### config.mk
export PLATFORM = ihp-sg13g2
export DESIGN_NAME = awg_cmd_decoder
export DESIGN_NICKNAME = d
export VERILOG_FILES = /design/src/rtl/awg_pkg.sv /design/src/rtl/awg_byte_timeout.sv /design/src/rtl/awg_cmd_decoder.sv
export SDC_FILE = /design/constraint.sdc
export NUM_CORES = 1
export LEC_CHECK = 0
export ABC_CLOCK_PERIOD_IN_PS = 1500
export BUFFER_PORTS_ARGS = -buffer_cell sg13g2_buf_2
export CELL_PAD_IN_SITES_DETAIL_PLACEMENT = 0
export CELL_PAD_IN_SITES_GLOBAL_PLACEMENT = 2
export CORE_MARGIN = 20
export CORE_UTILIZATION = 38
export DETAILED_ROUTE_END_ITERATION = 16
export PLACE_DENSITY = 0.77
export SYNTH_ARGS = -nofsm -noshare
export SYNTH_HDL_FRONTEND = slang
export SYNTH_SLANG_ARGS = --single-unit
### constraint.sdc
create_clock -name clk -period 1.5 [get_ports clk]
set_clock_uncertainty 0.15 [all_clocks]
set_input_delay 0.225 -clock clk [delete_from_list [all_inputs] [get_ports clk]]
set_output_delay 0.225 -clock clk [all_outputs]
set_load 0.01 [all_outputs]
### src/rtl/awg_pkg.sv
// Shared definitions for the AWG command decoder and waveform generator:
// frame sync byte, command codes, waveform and decoder-state enums.
package awg_pkg;

    localparam logic [7:0] SYNC_BYTE = 8'hA5;

    localparam logic [7:0] CMD_WAVE  = 8'h01;
    localparam logic [7:0] CMD_FREQ  = 8'h02;
    localparam logic [7:0] CMD_AMP   = 8'h03;
    localparam logic [7:0] CMD_OFS   = 8'h04;
    localparam logic [7:0] CMD_APPLY = 8'h05;

    typedef enum logic [1:0] {
        WAVE_SINE     = 2'd0,
        WAVE_SQUARE   = 2'd1,
        WAVE_TRIANGLE = 2'd2,
        WAVE_SAWTOOTH = 2'd3
    } wave_t;

    typedef enum logic [2:0] {
        ST_IDLE = 3'd0,
        ST_CMD  = 3'd1,
        ST_DHI  = 3'd2,
        ST_DLO  = 3'd3,
        ST_CSUM = 3'd4
    } state_t;

    // Known command whose payload fits the target register.
    function automatic logic cmd_data_ok(input logic [7:0] cmd, input logic [15:0] data);
        logic ok;
        ok = 1'b0;
        case (cmd)
            CMD_WAVE:          ok = (data[15:2] == 14'd0);
            CMD_FREQ:          ok = 1'b1;
            CMD_AMP, CMD_OFS:  ok = (data[15:10] == 6'd0);
            CMD_APPLY:         ok = 1'b1;
            default:           ok = 1'b0;
        endcase
        return ok;
    endfunction

endpackage

### src/rtl/awg_byte_timeout.sv
// Inter-byte idle counter: clears on every byte, counts while a frame is open,
// saturates at TIMEOUT_CYCLES. A byte on the terminal-count cycle suppresses expiry.
module awg_byte_timeout #(
    parameter int TIMEOUT_CYCLES = 100000
) (
    input  logic clk,
    input  logic rst_n,
    input  logic clear,
    input  logic enable,
    output logic terminal,
    output logic expired
);

    localparam int CNT_W = (TIMEOUT_CYCLES < 1) ? 1 : $clog2(TIMEOUT_CYCLES + 1);
    localparam logic [CNT_W-1:0] CNT_MAX = CNT_W'(TIMEOUT_CYCLES);

    logic [CNT_W-1:0] count;

    always_ff @(posedge clk) begin
        if (!rst_n) begin
            count <= '0;
        end else if (clear || !enable) begin
            count <= '0;
        end else if (count != CNT_MAX) begin
            count <= count + CNT_W'(1);
        end
    end

    assign terminal = enable && (count == CNT_MAX);
    assign expired  = terminal && !clear;

endmodule

### src/rtl/awg_cmd_decoder.sv
// Frames 5-byte UART commands (A5 CMD DHI DLO CSUM), validates them at the
// checksum byte, writes shadow registers and commits them atomically on apply.
module awg_cmd_decoder
    import awg_pkg::*;
#(
    parameter int          TIMEOUT_CYCLES = 100000,
    parameter logic [1:0]  RST_WAVE       = 2'd0,
    parameter logic [15:0] RST_FREQ       = 16'd1000,
    parameter logic [9:0]  RST_AMP        = 10'd511,
    parameter logic [9:0]  RST_OFS        = 10'd512
) (
    input  logic        clk,
    input  logic        rst_n,
    input  logic [7:0]  uart_data,
    input  logic        data_valid,
    output logic [1:0]  waveform_type,
    output logic [15:0] frequency,
    output logic [9:0]  amplitude,
    output logic [9:0]  dc_offset,
    output logic        cfg_update,
    output logic        frame_ok,
    output logic        frame_err
);

    state_t      state, state_next;
    logic [7:0]  cmd_byte;
    logic [7:0]  dhi_byte;
    logic [7:0]  dlo_byte;
    logic [15:0] frame_data;
    logic        csum_match;
    logic        frame_good;

    wave_t       shadow_wave;
    logic [15:0] shadow_freq;
    logic [9:0]  shadow_amp;
    logic [9:0]  shadow_ofs;

    logic        tmo_terminal;
    logic        tmo_expired;

    logic        accept;
    logic        reject;
    logic        commit;

    awg_byte_timeout #(
        .TIMEOUT_CYCLES(TIMEOUT_CYCLES)
    ) u_timeout (
        .clk      (clk),
        .rst_n    (rst_n),
        .clear    (data_valid),
        .enable   (state != ST_IDLE),
        .terminal (tmo_terminal),
        .expired  (tmo_expired)
    );

    assign frame_data = {dhi_byte, dlo_byte};
    assign csum_match = (uart_data == (cmd_byte ^ dhi_byte ^ dlo_byte));
    assign frame_good = csum_match && cmd_data_ok(cmd_byte, frame_data);

    // Next state and the single-cycle decisions taken on this edge.
    always_comb begin
        state_next = state;
        accept     = 1'b0;
        reject     = 1'b0;
        commit     = 1'b0;
        if (tmo_expired) begin
            state_next = ST_IDLE;
            reject     = 1'b1;
        end else if (data_valid) begin
            case (state)
                ST_IDLE: if (uart_data == SYNC_BYTE) state_next = ST_CMD;
                ST_CMD:  state_next = ST_DHI;
                ST_DHI:  state_next = ST_DLO;
                ST_DLO:  state_next = ST_CSUM;
                ST_CSUM: begin
                    state_next = ST_IDLE;
                    if (frame_good) begin
                        accept = 1'b1;
                        commit = (cmd_byte == CMD_APPLY);
                    end else begin
                        reject = 1'b1;
                    end
                end
                default: state_next = ST_IDLE;
            endcase
        end
    end

    always_ff @(posedge clk) begin
        if (!rst_n) begin
            state <= ST_IDLE;
        end else begin
            state <= state_next;
        end
    end

    // Frame byte capture; contents are only meaningful once the frame reaches CSUM.
    always_ff @(posedge clk) begin
        if (data_valid) begin
            case (state)
                ST_CMD:  cmd_byte <= uart_data;
                ST_DHI:  dhi_byte <= uart_data;
                ST_DLO:  dlo_byte <= uart_data;
                default: ;
            endcase
        end
    end

    always_ff @(posedge clk) begin
        if (!rst_n) begin
            shadow_wave <= wave_t'(RST_WAVE);
            shadow_freq <= RST_FREQ;
            shadow_amp  <= RST_AMP;
            shadow_ofs  <= RST_OFS;
        end else if (accept) begin
            case (cmd_byte)
                CMD_WAVE: shadow_wave <= wave_t'(frame_data[1:0]);
                CMD_FREQ: shadow_freq <= frame_data;
                CMD_AMP:  shadow_amp  <= frame_data[9:0];
                CMD_OFS:  shadow_ofs  <= frame_data[9:0];
                default:  ;
            endcase
        end
    end

    // Active outputs move only together, on an accepted apply.
    always_ff @(posedge clk) begin
        if (!rst_n) begin
            waveform_type <= RST_WAVE;
            frequency     <= RST_FREQ;
            amplitude     <= RST_AMP;
            dc_offset     <= RST_OFS;
        end else if (commit) begin
            waveform_type <= shadow_wave;
            frequency     <= shadow_freq;
            amplitude     <= shadow_amp;
            dc_offset     <= shadow_ofs;
        end
    end

    always_ff @(posedge clk) begin
        if (!rst_n) begin
            frame_ok   <= 1'b0;
            frame_err  <= 1'b0;
            cfg_update <= 1'b0;
        end else begin
            frame_ok   <= accept;
            frame_err  <= reject;
            cfg_update <= commit;
        end
    end

endmodule
; ---- After elaboration in Yosys (flattened, before gate mapping)
; Index checks and enable logic that the tools add are counted.
[word_totals]
ff_bits = 123
in_bits = 11
output_inout_bits = 41
word_cells = 71
[op_classes]
reduce_logical = 22
n_addsub = 1
eq_ne = 14
bitwise_logic = 3
muxes = 15
[op_table]
columns = operator, count
row1 = adder 17 x 1 -> 17 bit (second input constant), 1
row2 = == test 17 bit (second input constant), 1
row3 = != test 17 bit (second input constant), 1
row4 = == test 8 x 2 -> 1 bit (second input constant), 2
row5 = == test 8 x 3 -> 1 bit (second input constant), 2
row6 = AND reduction 2 bit, 8
row7 = bitwise XOR 8 bit, 2
row8 = zero test 14 bit, 1
row9 = 2-to-1 mux 1 bit, 12
row10 = one-hot mux 3 bit (4 select lines), 1
row11 = == test 8 x 1 -> 1 bit (second input constant), 1
row12 = == test 8 bit, 1
row13 = == test 8 bit (second input constant), 1
row14 = OR reduction 2 bit, 4
row15 = == test 3 x 2 -> 1 bit (second input constant), 2
row16 = zero test 6 bit, 1
row17 = == test 3 x 1 -> 1 bit (second input constant), 1
row18 = == test 3 bit (second input constant), 1
row19 = logical AND 1 bit, 3
row20 = zero test 3 bit, 1
row21 = 2-to-1 mux 3 bit, 1
row22 = one-hot mux 1 bit (3 select lines), 1
row23 = nonzero test 3 bit, 1
row24 = zero test 1 bit, 2
row25 = other kinds (3), 3

; ---- Longest topological paths before layout
; Gate-level depths: netlist of the first run.
[logic_depth]
word_depth = 9
mapped_depth = 9
depth_no_buf = 6

; ---- By module
; From an unflattened synthesis of the first run, not the netlist that was laid out.
[hier_totals]
hier_cells = 530
hier_area_um2 = 10946.1
[by_module_without_submodules]
columns = module, n_inst, cells_per_inst, area_each_um2, seq_area_each_um2
row1 = awg_cmd_decoder, 1, 438, 9360.3, 5192.8
row2 = awg_byte_timeout, 1, 92, 1585.8, 832.8

; ---- Worst setup path before layout of the first run
; No wires, ideal clock.
[synth_timing]
path_kind = register -> register
start = reg cmd_byte[0]
end = reg shadow_freq[7]
path_stages_with_launch = 10
required_time_ps = 1228
setup_time_ps = 122
slack_ps = -139
arrival_ps = 1367
path_buffers = 3
period_less_slack_ps = 1639
cell_sequence = dfrbpq_1 -> buf_4 -> xnor2_1 -> xnor2_1 -> nand4_1 -> or2_1 -> nor4_1 -> buf_2 -> buf_8 -> mux2_1
[synth_between]
elab_chain_cells = 9
[synth_lines]
columns = item, line
row1 = from (decl), awg_cmd_decoder.sv:26  ; logic [7:0] cmd_byte;
row2 = from (signal assigned), awg_cmd_decoder.sv:101  ; ST_CMD: cmd_byte <= uart_data;
row3 = == test 8 x 3 -> 1 bit (tied with other cells), awg_pkg.sv:32  ; case (cmd)
row4 = OR reduction 2 bit (tied with other cells), awg_pkg.sv:32
row5 = one-hot mux 1 bit (3 select lines) / == test 8 bit (equally long branches), "awg_pkg.sv:32, awg_cmd_decoder.sv:57"
row6 = logical AND 1 bit, awg_cmd_decoder.sv:58  ; assign frame_good = csum_match && cmd_data_ok(cmd_byte, frame_data);
row7 = 2-to-1 mux 1 bit, awg_cmd_decoder.sv:77  ; if (frame_good) begin
row8 = 2-to-1 mux 1 bit, awg_cmd_decoder.sv:70  ; case (state)
row9 = 2-to-1 mux 1 bit, awg_cmd_decoder.sv:69  ; end else if (data_valid) begin
row10 = 2-to-1 mux 1 bit, awg_cmd_decoder.sv:66  ; if (tmo_expired) begin
row11 = AND reduction 2 bit (no source line) (*), -
row12 = to (signal assigned), awg_cmd_decoder.sv:118  ; CMD_FREQ: shadow_freq <= frame_data;
row13 = to (decl), awg_cmd_decoder.sv:34  ; logic [15:0] shadow_freq;
; Every way passes the cells marked *; elsewhere a longest branch is shown, timed or not.
; A chain may end at the register's enable or synchronous reset.

; ---- Final worst setup path of the first run
[layout_timing]
start = reg dlo_byte[1]
end = reg shadow_ofs[3]
[layout_between]
elab_chain_cells = 8
[layout_lines]
columns = item, line
row1 = from (decl), awg_cmd_decoder.sv:28  ; logic [7:0] dlo_byte;
row2 = from (signal assigned), awg_cmd_decoder.sv:103  ; ST_DLO: dlo_byte <= uart_data;
row3 = bitwise XOR 8 bit, awg_cmd_decoder.sv:57  ; assign csum_match = (uart_data == (cmd_byte ^ dhi_byte ^ dlo_byte));
row4 = == test 8 bit, awg_cmd_decoder.sv:57
row5 = logical AND 1 bit, awg_cmd_decoder.sv:58
row6 = 2-to-1 mux 1 bit, awg_cmd_decoder.sv:77
row7 = 2-to-1 mux 1 bit, awg_cmd_decoder.sv:70
row8 = 2-to-1 mux 1 bit, awg_cmd_decoder.sv:69
row9 = 2-to-1 mux 1 bit, awg_cmd_decoder.sv:66
row10 = AND reduction 2 bit (no source line), -
row11 = to (signal assigned), awg_cmd_decoder.sv:120  ; CMD_OFS: shadow_ofs <= frame_data[9:0];
row12 = to (decl), awg_cmd_decoder.sv:36  ; logic [9:0] shadow_ofs;
; Every way passes these cells.

==> qor.csv, run 1 <==
stage;metric;value;unit
timing;drv_fanout;1;
critical_path;slowest_delay;190;ps
placement;gp_congestion;0.4926;
die;floorplan.rows;43;
synthesis;synth_most_common_cell;dfrbpq_1;
hold_path;hp-class;primary input to flop;
synthesis;ys_seq_area_frac;0.5711;
critical_path;cp.buffers_inverters;5;
die;die_w;206.6;um
clock_network;clk_pin_slew;20;ps
critical_path;cpMostUsedCell;buf_4;
cells_and_area;areaGrowthSynthToFinish;39.85;%
global_routing;grt_max_degree;17;
critical_path;path_class;flop to flop;
synthesis;synth_area_leaders;dfrbpq_1 57%, mux2_1 10%, nand2b_1 5.7%;
timing;post-route-min-period;1616;ps
synthesis;syn-instance-count;549;
timing;hold_slack;27.90;ps
global_routing;overflow;0;
timing;fmax;618.8;MHz
synthesis;synth_top_area_frac;0.5711;
placement;hpwlAfterDp;14.86;mm
critical_path;crit_chain;xor2_1 > xnor2_1 > nand4_1 > buf_4 > buf_2 > nor2_2 > buf_2 > nand3_1 > buf_4 > buf_4 > mux2_1;
outcome;violations;fanout limit, setup timing;
critical_path;critPathMaxFanout;4;
power;leakage;865.7;nW
power;peakVddDrop;23.65;mV
critical_path;cpMaxStageDelayCell;dfrbpq_1;
clock_network;clock_path_buffers;3;
critical_path;crit_required;1600;ps
routing;firstDrtPassIters;4;
die;tapCellCount;0;
timing;slew_headroom;0.8843;
clock_network;cts_tree;built;
synthesis;synth_common_cells;123 x dfrbpq_1, 66 x nand2b_1, 59 x mux2_1;
global_routing;first_global_vias;4786;
placement;placed_area;12680;um2
cells_and_area;num-fill-cells;1499;
critical_path;r2r_setup_slack;-120;ps
timing;tightest_slew;290.2;ps
timing;finalHoldViolCount;0;
synthesis;synth_area;10550;um2
outcome;status;finished with violations;
cells_and_area;drive_gt1_frac;0.2110;
clock_network;cts_sinks;123;
synthesis;syn_avg_cell_area;19.22;um2
job;cap_violations;0;
routing;drcViolationCount;0;
clock_network;clkLatencyLatePin;370;ps
power;p_total;8.925;mW
hold_path;hold_depth;4;
global_routing;grt_pass1_wl;30.71;mm
critical_path;crit_family;buffers and inverters;
power;p_per_area;604.9;nW/um2
critical_path;r2r.worst_path.cells;11;
timing;rsz0062_at_grt;true;
clock_network;numCtsBuffers;49;
timing;min_period_over_period;1.077;
clock_network;root_buffer;buf_8;
routing;via_count;4283;
synthesis;synthFlopType;dfrbpq_1;
synthesis;yosys.area.top_type;dfrbpq_1;
timing;finalSetupViolCount;77;
synthesis;ys_ff_latch;123;
die;initial_core_util;0.3908;
die;design.portCount;52;
critical_path;cp.arrival;1710;ps
routing;routedWlPerCell;23.27;um
timing;layout_setup_ws;-116.2;ps
synthesis;synth_cell_type_count;29;
timing;drv_slew;0;
cells_and_area;diodes;0;
routing;avgViaCountPerCell;5.021;
die;core-area;26990;um2
global_routing;antenna_found_initial;0;
synthesis;yosysWarnings;1;
placement;port_buffers;51;
routing;wirelength;19.85;mm
critical_path;cp-end-kind;flop;
die;dieArea;42700;um2
clock_network;htreeDepth;5;
global_routing;grt_usage;0.06418;
cells_and_area;fin_nets;860;
critical_path;cp-start-kind;flop;
die;die_y;206.6;um
cells_and_area;design_area;14750;um2
routing;ant_nets;0;
routing;drt_iter0_drc;193;
critical_path;cp.depth;11;
## stage by stage
step / worst slack, ps / cells / TNS (ps) / utilization
after CTS: -153.4 / 849 / -8387 / 0.5373
final: -116.2 / 853 / -6735 / 0.5466
after detailed placement: -255.8 / 787 / -13670 / 0.4696
after global routing: -216.4 / 853 / -13430 / 0.5466
after global placement: -235.3 / 787 / -12220 / 0.4696
after floorplan: -19.39 / 671 / -192.0 / -
## final timing paths
kind	endpoint	from
worst max-delay path	shadow_ofs[3]$_SDFFE_PN0P_	dlo_byte[1]$_DFFE_PP_
worst min-delay path	cmd_byte[1]$_DFFE_PP_	uart_data[1]
worst max register to register	shadow_ofs[3]$_SDFFE_PN0P_	dlo_byte[1]$_DFFE_PP_
worst min register to register	frequency[0]$_SDFFE_PN0P_	frequency[0]$_SDFFE_PN0P_
## layer usage
layer,global-route usage,wire [um]
Metal4,0,79
Metal3,0.1042,8688
Metal5,0,0
Metal2,0.1584,11080
## cell type report
class,instances,area (um2),share of cell area
Inverter,6,32.66,0.002213
Sequential cell,123,6035,0.4090
Tie cell,123,892.7,0.06050
Clock buffer,50,1511,0.1024
Clock inverter,5,27.22,0.001845
Timing Repair Buffer,161,1883,0.1276
Multi-Input combinational cell,385,4373,0.2964
## power by group
| group | switching (mW) | internal [mW] | total (mW) |
|---|---|---|---|
| combinational | 0.117 | 0.0549 | 0.173 |
| clock | 1.25 | 3.17 | 4.43 |
| sequential | 0.00340 | 4.32 | 4.33 |
## registers in the layout (all words and copies together), names as in the netlist, 10 cells and up
| name | cells |
|---|---|
| shadow_amp | 10 |
| dc_offset | 10 |
| frequency | 16 |
| shadow_ofs | 10 |
| u_timeout.count | 17 |
| amplitude | 10 |
| shadow_freq | 16 |
## logic make-up after synthesis
logic type / count (synthesis) / share of synthesized area
other cells: 1 / 0.0006879
compound gates: 36 / 0.03198
buf+inv: 40 / 0.03147
flops: 123 / 0.5711
simple gates: 250 / 0.2083
mux: 59 / 0.1015
xor+xnor: 40 / 0.05503
## worst register-to-register path: stages, from the launching register on
cell and delay (ps):
dfrbpq_1 190, xor2_1 170, xnor2_1 130, nand4_1 120, buf_4 110, buf_2 90, nor2_2 60, buf_2 90
nand3_1 70, buf_4 100, buf_4 80, mux2_1 130
## placed cells by master, fill, tap and decap left out, types with 7 or more instances in the layout
cell type	count
tiehi	123
dfrbpq_1	118
buf_1	74
nand2b_1	65
buf_2	60
mux2_1	59
buf_8	43
and2_1	41
nand2_1	38
nor2_1	26
buf_16	26
xnor2_1	25
nand3_1	24
nand2_2	18
xor2_1	15
a21oi_2	13
a21oi_1	13
inv_1	11
o21ai_1	7
## repair_timing
| action | 4_1_cts | 5_1_grt |
|---|---|---|
| setup buffers | 5 | 4 |
| pin swaps | 19 | 25 |
| hold buffers | 2 | 0 |
| endpoints found under the setup margin | 77 | 79 |
| resized for setup | 29 | 33 |
| endpoints found under the hold margin | 4 | 0 |
| gates cloned | 0 | 0 |
No activity file was read; power rests on OpenSTA's default activity.
==> run 2: changes to the inputs <==
- ABC_AREA: not set -> 1
- CAP_MARGIN: not set -> 20
- CORE_UTILIZATION: 38 -> 36
- RECOVER_POWER: not set -> 50
==> run 2 against run 1 <==
Against the previous run: the run still ends with fanout limit, setup timing unresolved; setup slack got worse by 35 ps; critical path depth increased by 2; count of clock-buffer cells in the layout decreased by 1; clock power is essentially flat; first-iteration DRC count grew 18%; sequential cell count did not move; via count up 24%; critical endpoint is now shadow_ofs[6]$_SDFFE_PN0P_; largest cell class unchanged; largest power group is now registers; highest routed layer unchanged.
==> qor.csv, run 2 <==
stage;metric;value;unit;change
outcome;status;finished with violations;;
outcome;violations;fanout limit, setup timing;;
routing;firstDrtPassIters;4;;unchanged
timing;slew_headroom;0.8645;;-0.01978
synthesis;synth_top_area_frac;0.5283;;-0.04279
global_routing;grt_usage;0.06292;;-0.001261
synthesis;ys_seq_area_frac;0.5283;;-0.04279
timing;fmax;605.7;MHz;-2.1%
timing;post-route-min-period;1651;ps;+34.71 ps
synthesis;ys_ff_latch;123;;unchanged
global_routing;gr-usage-metal4;0.001665;;+0.001665
global_routing;use_metal3;0.1056;;+0.001401
power;p_total;9.265;mW;+3.8%
synthesis;synth-compound-area-share;0.02768;;-0.004302
power;leakage;1030;nW;+19%
job;cap_violations;0;;unchanged
global_routing;grt_pass1_wl;35.01;mm;+14%
routing;via_count;5317;;+24%
timing;min_period_over_period;1.101;;+0.02314
cells_and_area;largest_reg_flops;17;;unchanged
die;tapCellCount;0;;unchanged
clock_network;clock_path_buffers;3;;unchanged
routing;ant_nets;0;;unchanged
cells_and_area;design_area;15890;um2;+7.7%
cells_and_area;layout_commonest_cell;buf_1;;
placement;placed_cells;998;;+27%
clock_network;cts_tree;built;;
global_routing;grt_max_degree;17;;unchanged
cells_and_area;fin_nets;1091;;+27%
synthesis;synth_xor_xnor_area_share;0.03182;;-0.02321
clock_network;clk_pin_slew;20;ps;about the same
cells_and_area;drive_gt1_frac;0.2022;;-0.008804
clock_network;htreeDepth;5;;unchanged
cells_and_area;reg.largest.list;u_timeout.count: 17 flops, frequency: 16 flops, shadow_freq: 16 flops;;
placement;hpwlAfterDp;16.66;mm;+12%
timing;finalHoldViolCount;0;;unchanged
global_routing;grt.busiest_layer;Metal2;;
routing;wirelength;21.80;mm;+9.8%
synthesis;yosysWarnings;1;;unchanged
timing;rsz0062_at_grt;true;;
timing;finalSetupViolCount;78;;+1.3%
synthesis;synth_most_common_cell;nand2_1;;
routing;drcViolationCount;0;;unchanged
die;initial_core_util;0.3693;;-0.02152
routing;avgViaCountPerCell;4.910;;-2.2%
cells_and_area;diodes;0;;unchanged
critical_path;critPathMaxFanout;8;;+4
die;die_y;218.0;um;+5.5%
timing;layout_setup_ws;-150.9;ps;-34.71 ps
global_routing;metal2_usage;0.1491;;-0.009261
global_routing;overflow;0;;unchanged
clock_network;root_buffer;buf_8;;
critical_path;cp-start-kind;flop;;
power;peakVddDrop;10.40;mV;-56%
cells_and_area;largest-register;u_timeout.count;;
routing;routedWlPerCell;20.13;um;-14%
power;p_per_area;583.1;nW/um2;-3.6%
placement;port_buffers;51;;unchanged
synthesis;synth_area_leaders;dfrbpq_1 53%, nand2_1 10%, nand3_1 9.3%;;
cells_and_area;finalNonFillerCells;1083;;+27%
synthesis;synthFlopType;dfrbpq_1;;
placement;gp_congestion;0.4894;;-0.65%
placement;placed_area;13330;um2;+5.1%
global_routing;antenna_found_initial;0;;unchanged
die;die_w;218.0;um;+5.5%
die;core-area;30880;um2;+14%
synthesis;synth_comb_area_leader;simple AND/OR/NAND/NOR gates;;
global_routing;first_global_vias;5709;;+19%
critical_path;cp-end-kind;flop;;
clock_network;numCtsBuffers;49;;unchanged
timing;drv_fanout;1;;unchanged
synthesis;synth_common_cells;164 x nand2_1, 123 x dfrbpq_1, 117 x nand3_1;;
clock_network;clkLatencyLatePin;370;ps;about the same
die;floorplan.rows;46;;+7.0%
clock_network;cts_sinks;123;;unchanged
synthesis;syn_avg_cell_area;15.43;um2;-20%
critical_path;cp.arrival;1750;ps;+40 ps
timing;drv_slew;0;;unchanged
critical_path;crit_required;1600;ps;about the same
die;design.portCount;52;;unchanged
cells_and_area;areaGrowthSynthToFinish;39.31;%;
synthesis;synth_cell_type_count;28;;-3.4%
synthesis;synth_area;11410;um2;+8.1%
die;dieArea;47520;um2;+11%
synthesis;yosys.area.top_type;dfrbpq_1;;
synthesis;muxShareOfSynthArea;0;;-0.1015
placement;post-place-ws;-191.0;ps;+64.77 ps
hold_path;hp-class;primary input to flop;;
routing;drt_iter0_drc;227;;+18%
synthesis;synth-simple-area-share;0.3136;;+0.1053
synthesis;syn-instance-count;739;;+35%
critical_path;path_class;flop to flop;;
cells_and_area;final_cell_mix;144 x buf_1, 123 x tiehi, 117 x nand3_1, 111 x dfrbpq_1, 106 x nand2_1;;
timing;tightest_slew;339.8;ps;+49.59 ps
==> run 2: worst paths after layout <==
| path | startpoint | endpoint | slack (ps) | cells after the start |
|---|---|---|---|---|
| worst min register to register | u_timeout.count[0]$_SDFFE_PP0P_ | u_timeout.count[0]$_SDFFE_PP0P_ | 110 | 1 |
| worst max-delay path | cmd_byte[4]$_DFFE_PP_ | shadow_ofs[6]$_SDFFE_PN0P_ | -150 | 13 |
| worst min-delay path | data_valid | frame_err$_SDFF_PN0_ | 20 | 4 |
| worst max register to register | cmd_byte[4]$_DFFE_PP_ | shadow_ofs[6]$_SDFFE_PN0P_ | -150 | 13 |
==> run 2: routing by layer <==
metal	routed length, um	vias to the layer above
Metal1	-	2997
Metal5	0	-
Metal2	11550	2266
Metal3	9765	54
Metal4	488	0
==> run 2: critical path, stage by stage (launching register included) <==
cell and delay, ps:
dfrbpq_1 190, nor2_2 70, nand2_2 110, nor3_2 160, nand2_2 90, nand2_2 50
nand2_2 50, nand2_2 50, nand2_2 60, nor2b_2 150, buf_8 140, buf_16 80
nand3_1 90, nor2b_1 90
==> run 2: cell families after synthesis <==
logic type	Yosys count
and+or+nand+nor	421
other	1
AOI/OAI and AO/OA	34
buffers and inverters	135
DFF	123
xor gates and xnor gates	25
==> run 2: what timing repair did <==
item                                   in CTS  in global routing
pin swaps                                  13                 38
hold buffers                                4                  0
setup buffers                              21                 29
gates resized for setup                    47                 82
setup endpoints to repair                  78                 82
endpoints found under the hold margin      10                  0
==> run 2: layout make-up <==
cell class                      instances  area (um2)
Clock buffer                           49        1504
Clock inverter                          5       27.22
Fill cell                            1875       14990
Inverter                               92       506.2
Multi-Input combinational cell        480        4496
Sequential cell                       123        6047
Tie cell                              123       892.7
Timing Repair Buffer                  211        2415
==> run 2: power by group <==
| group | switching [mW] | total (mW) | internal [mW] |
|---|---|---|---|
| logic | 0.262 | 0.432 | 0.169 |
| registers | 0.0277 | 4.42 | 4.40 |
| clock network | 1.24 | 4.41 | 3.16 |
| total | 1.53 | 9.26 | 7.73 |
==> run 2: metrics by stage <==
step           hold slack [ps]  TNS (ps)  utilization
3_3_place_gp             122.4     -9932       0.4316
3_5_place_dp             134.7    -10830       0.4316
5_1_grt                  15.72    -15290       0.5145
6_report                 19.35     -8009       0.5145
2_1_floorplan            105.4         0            -
4_1_cts                  4.149     -3985       0.4993
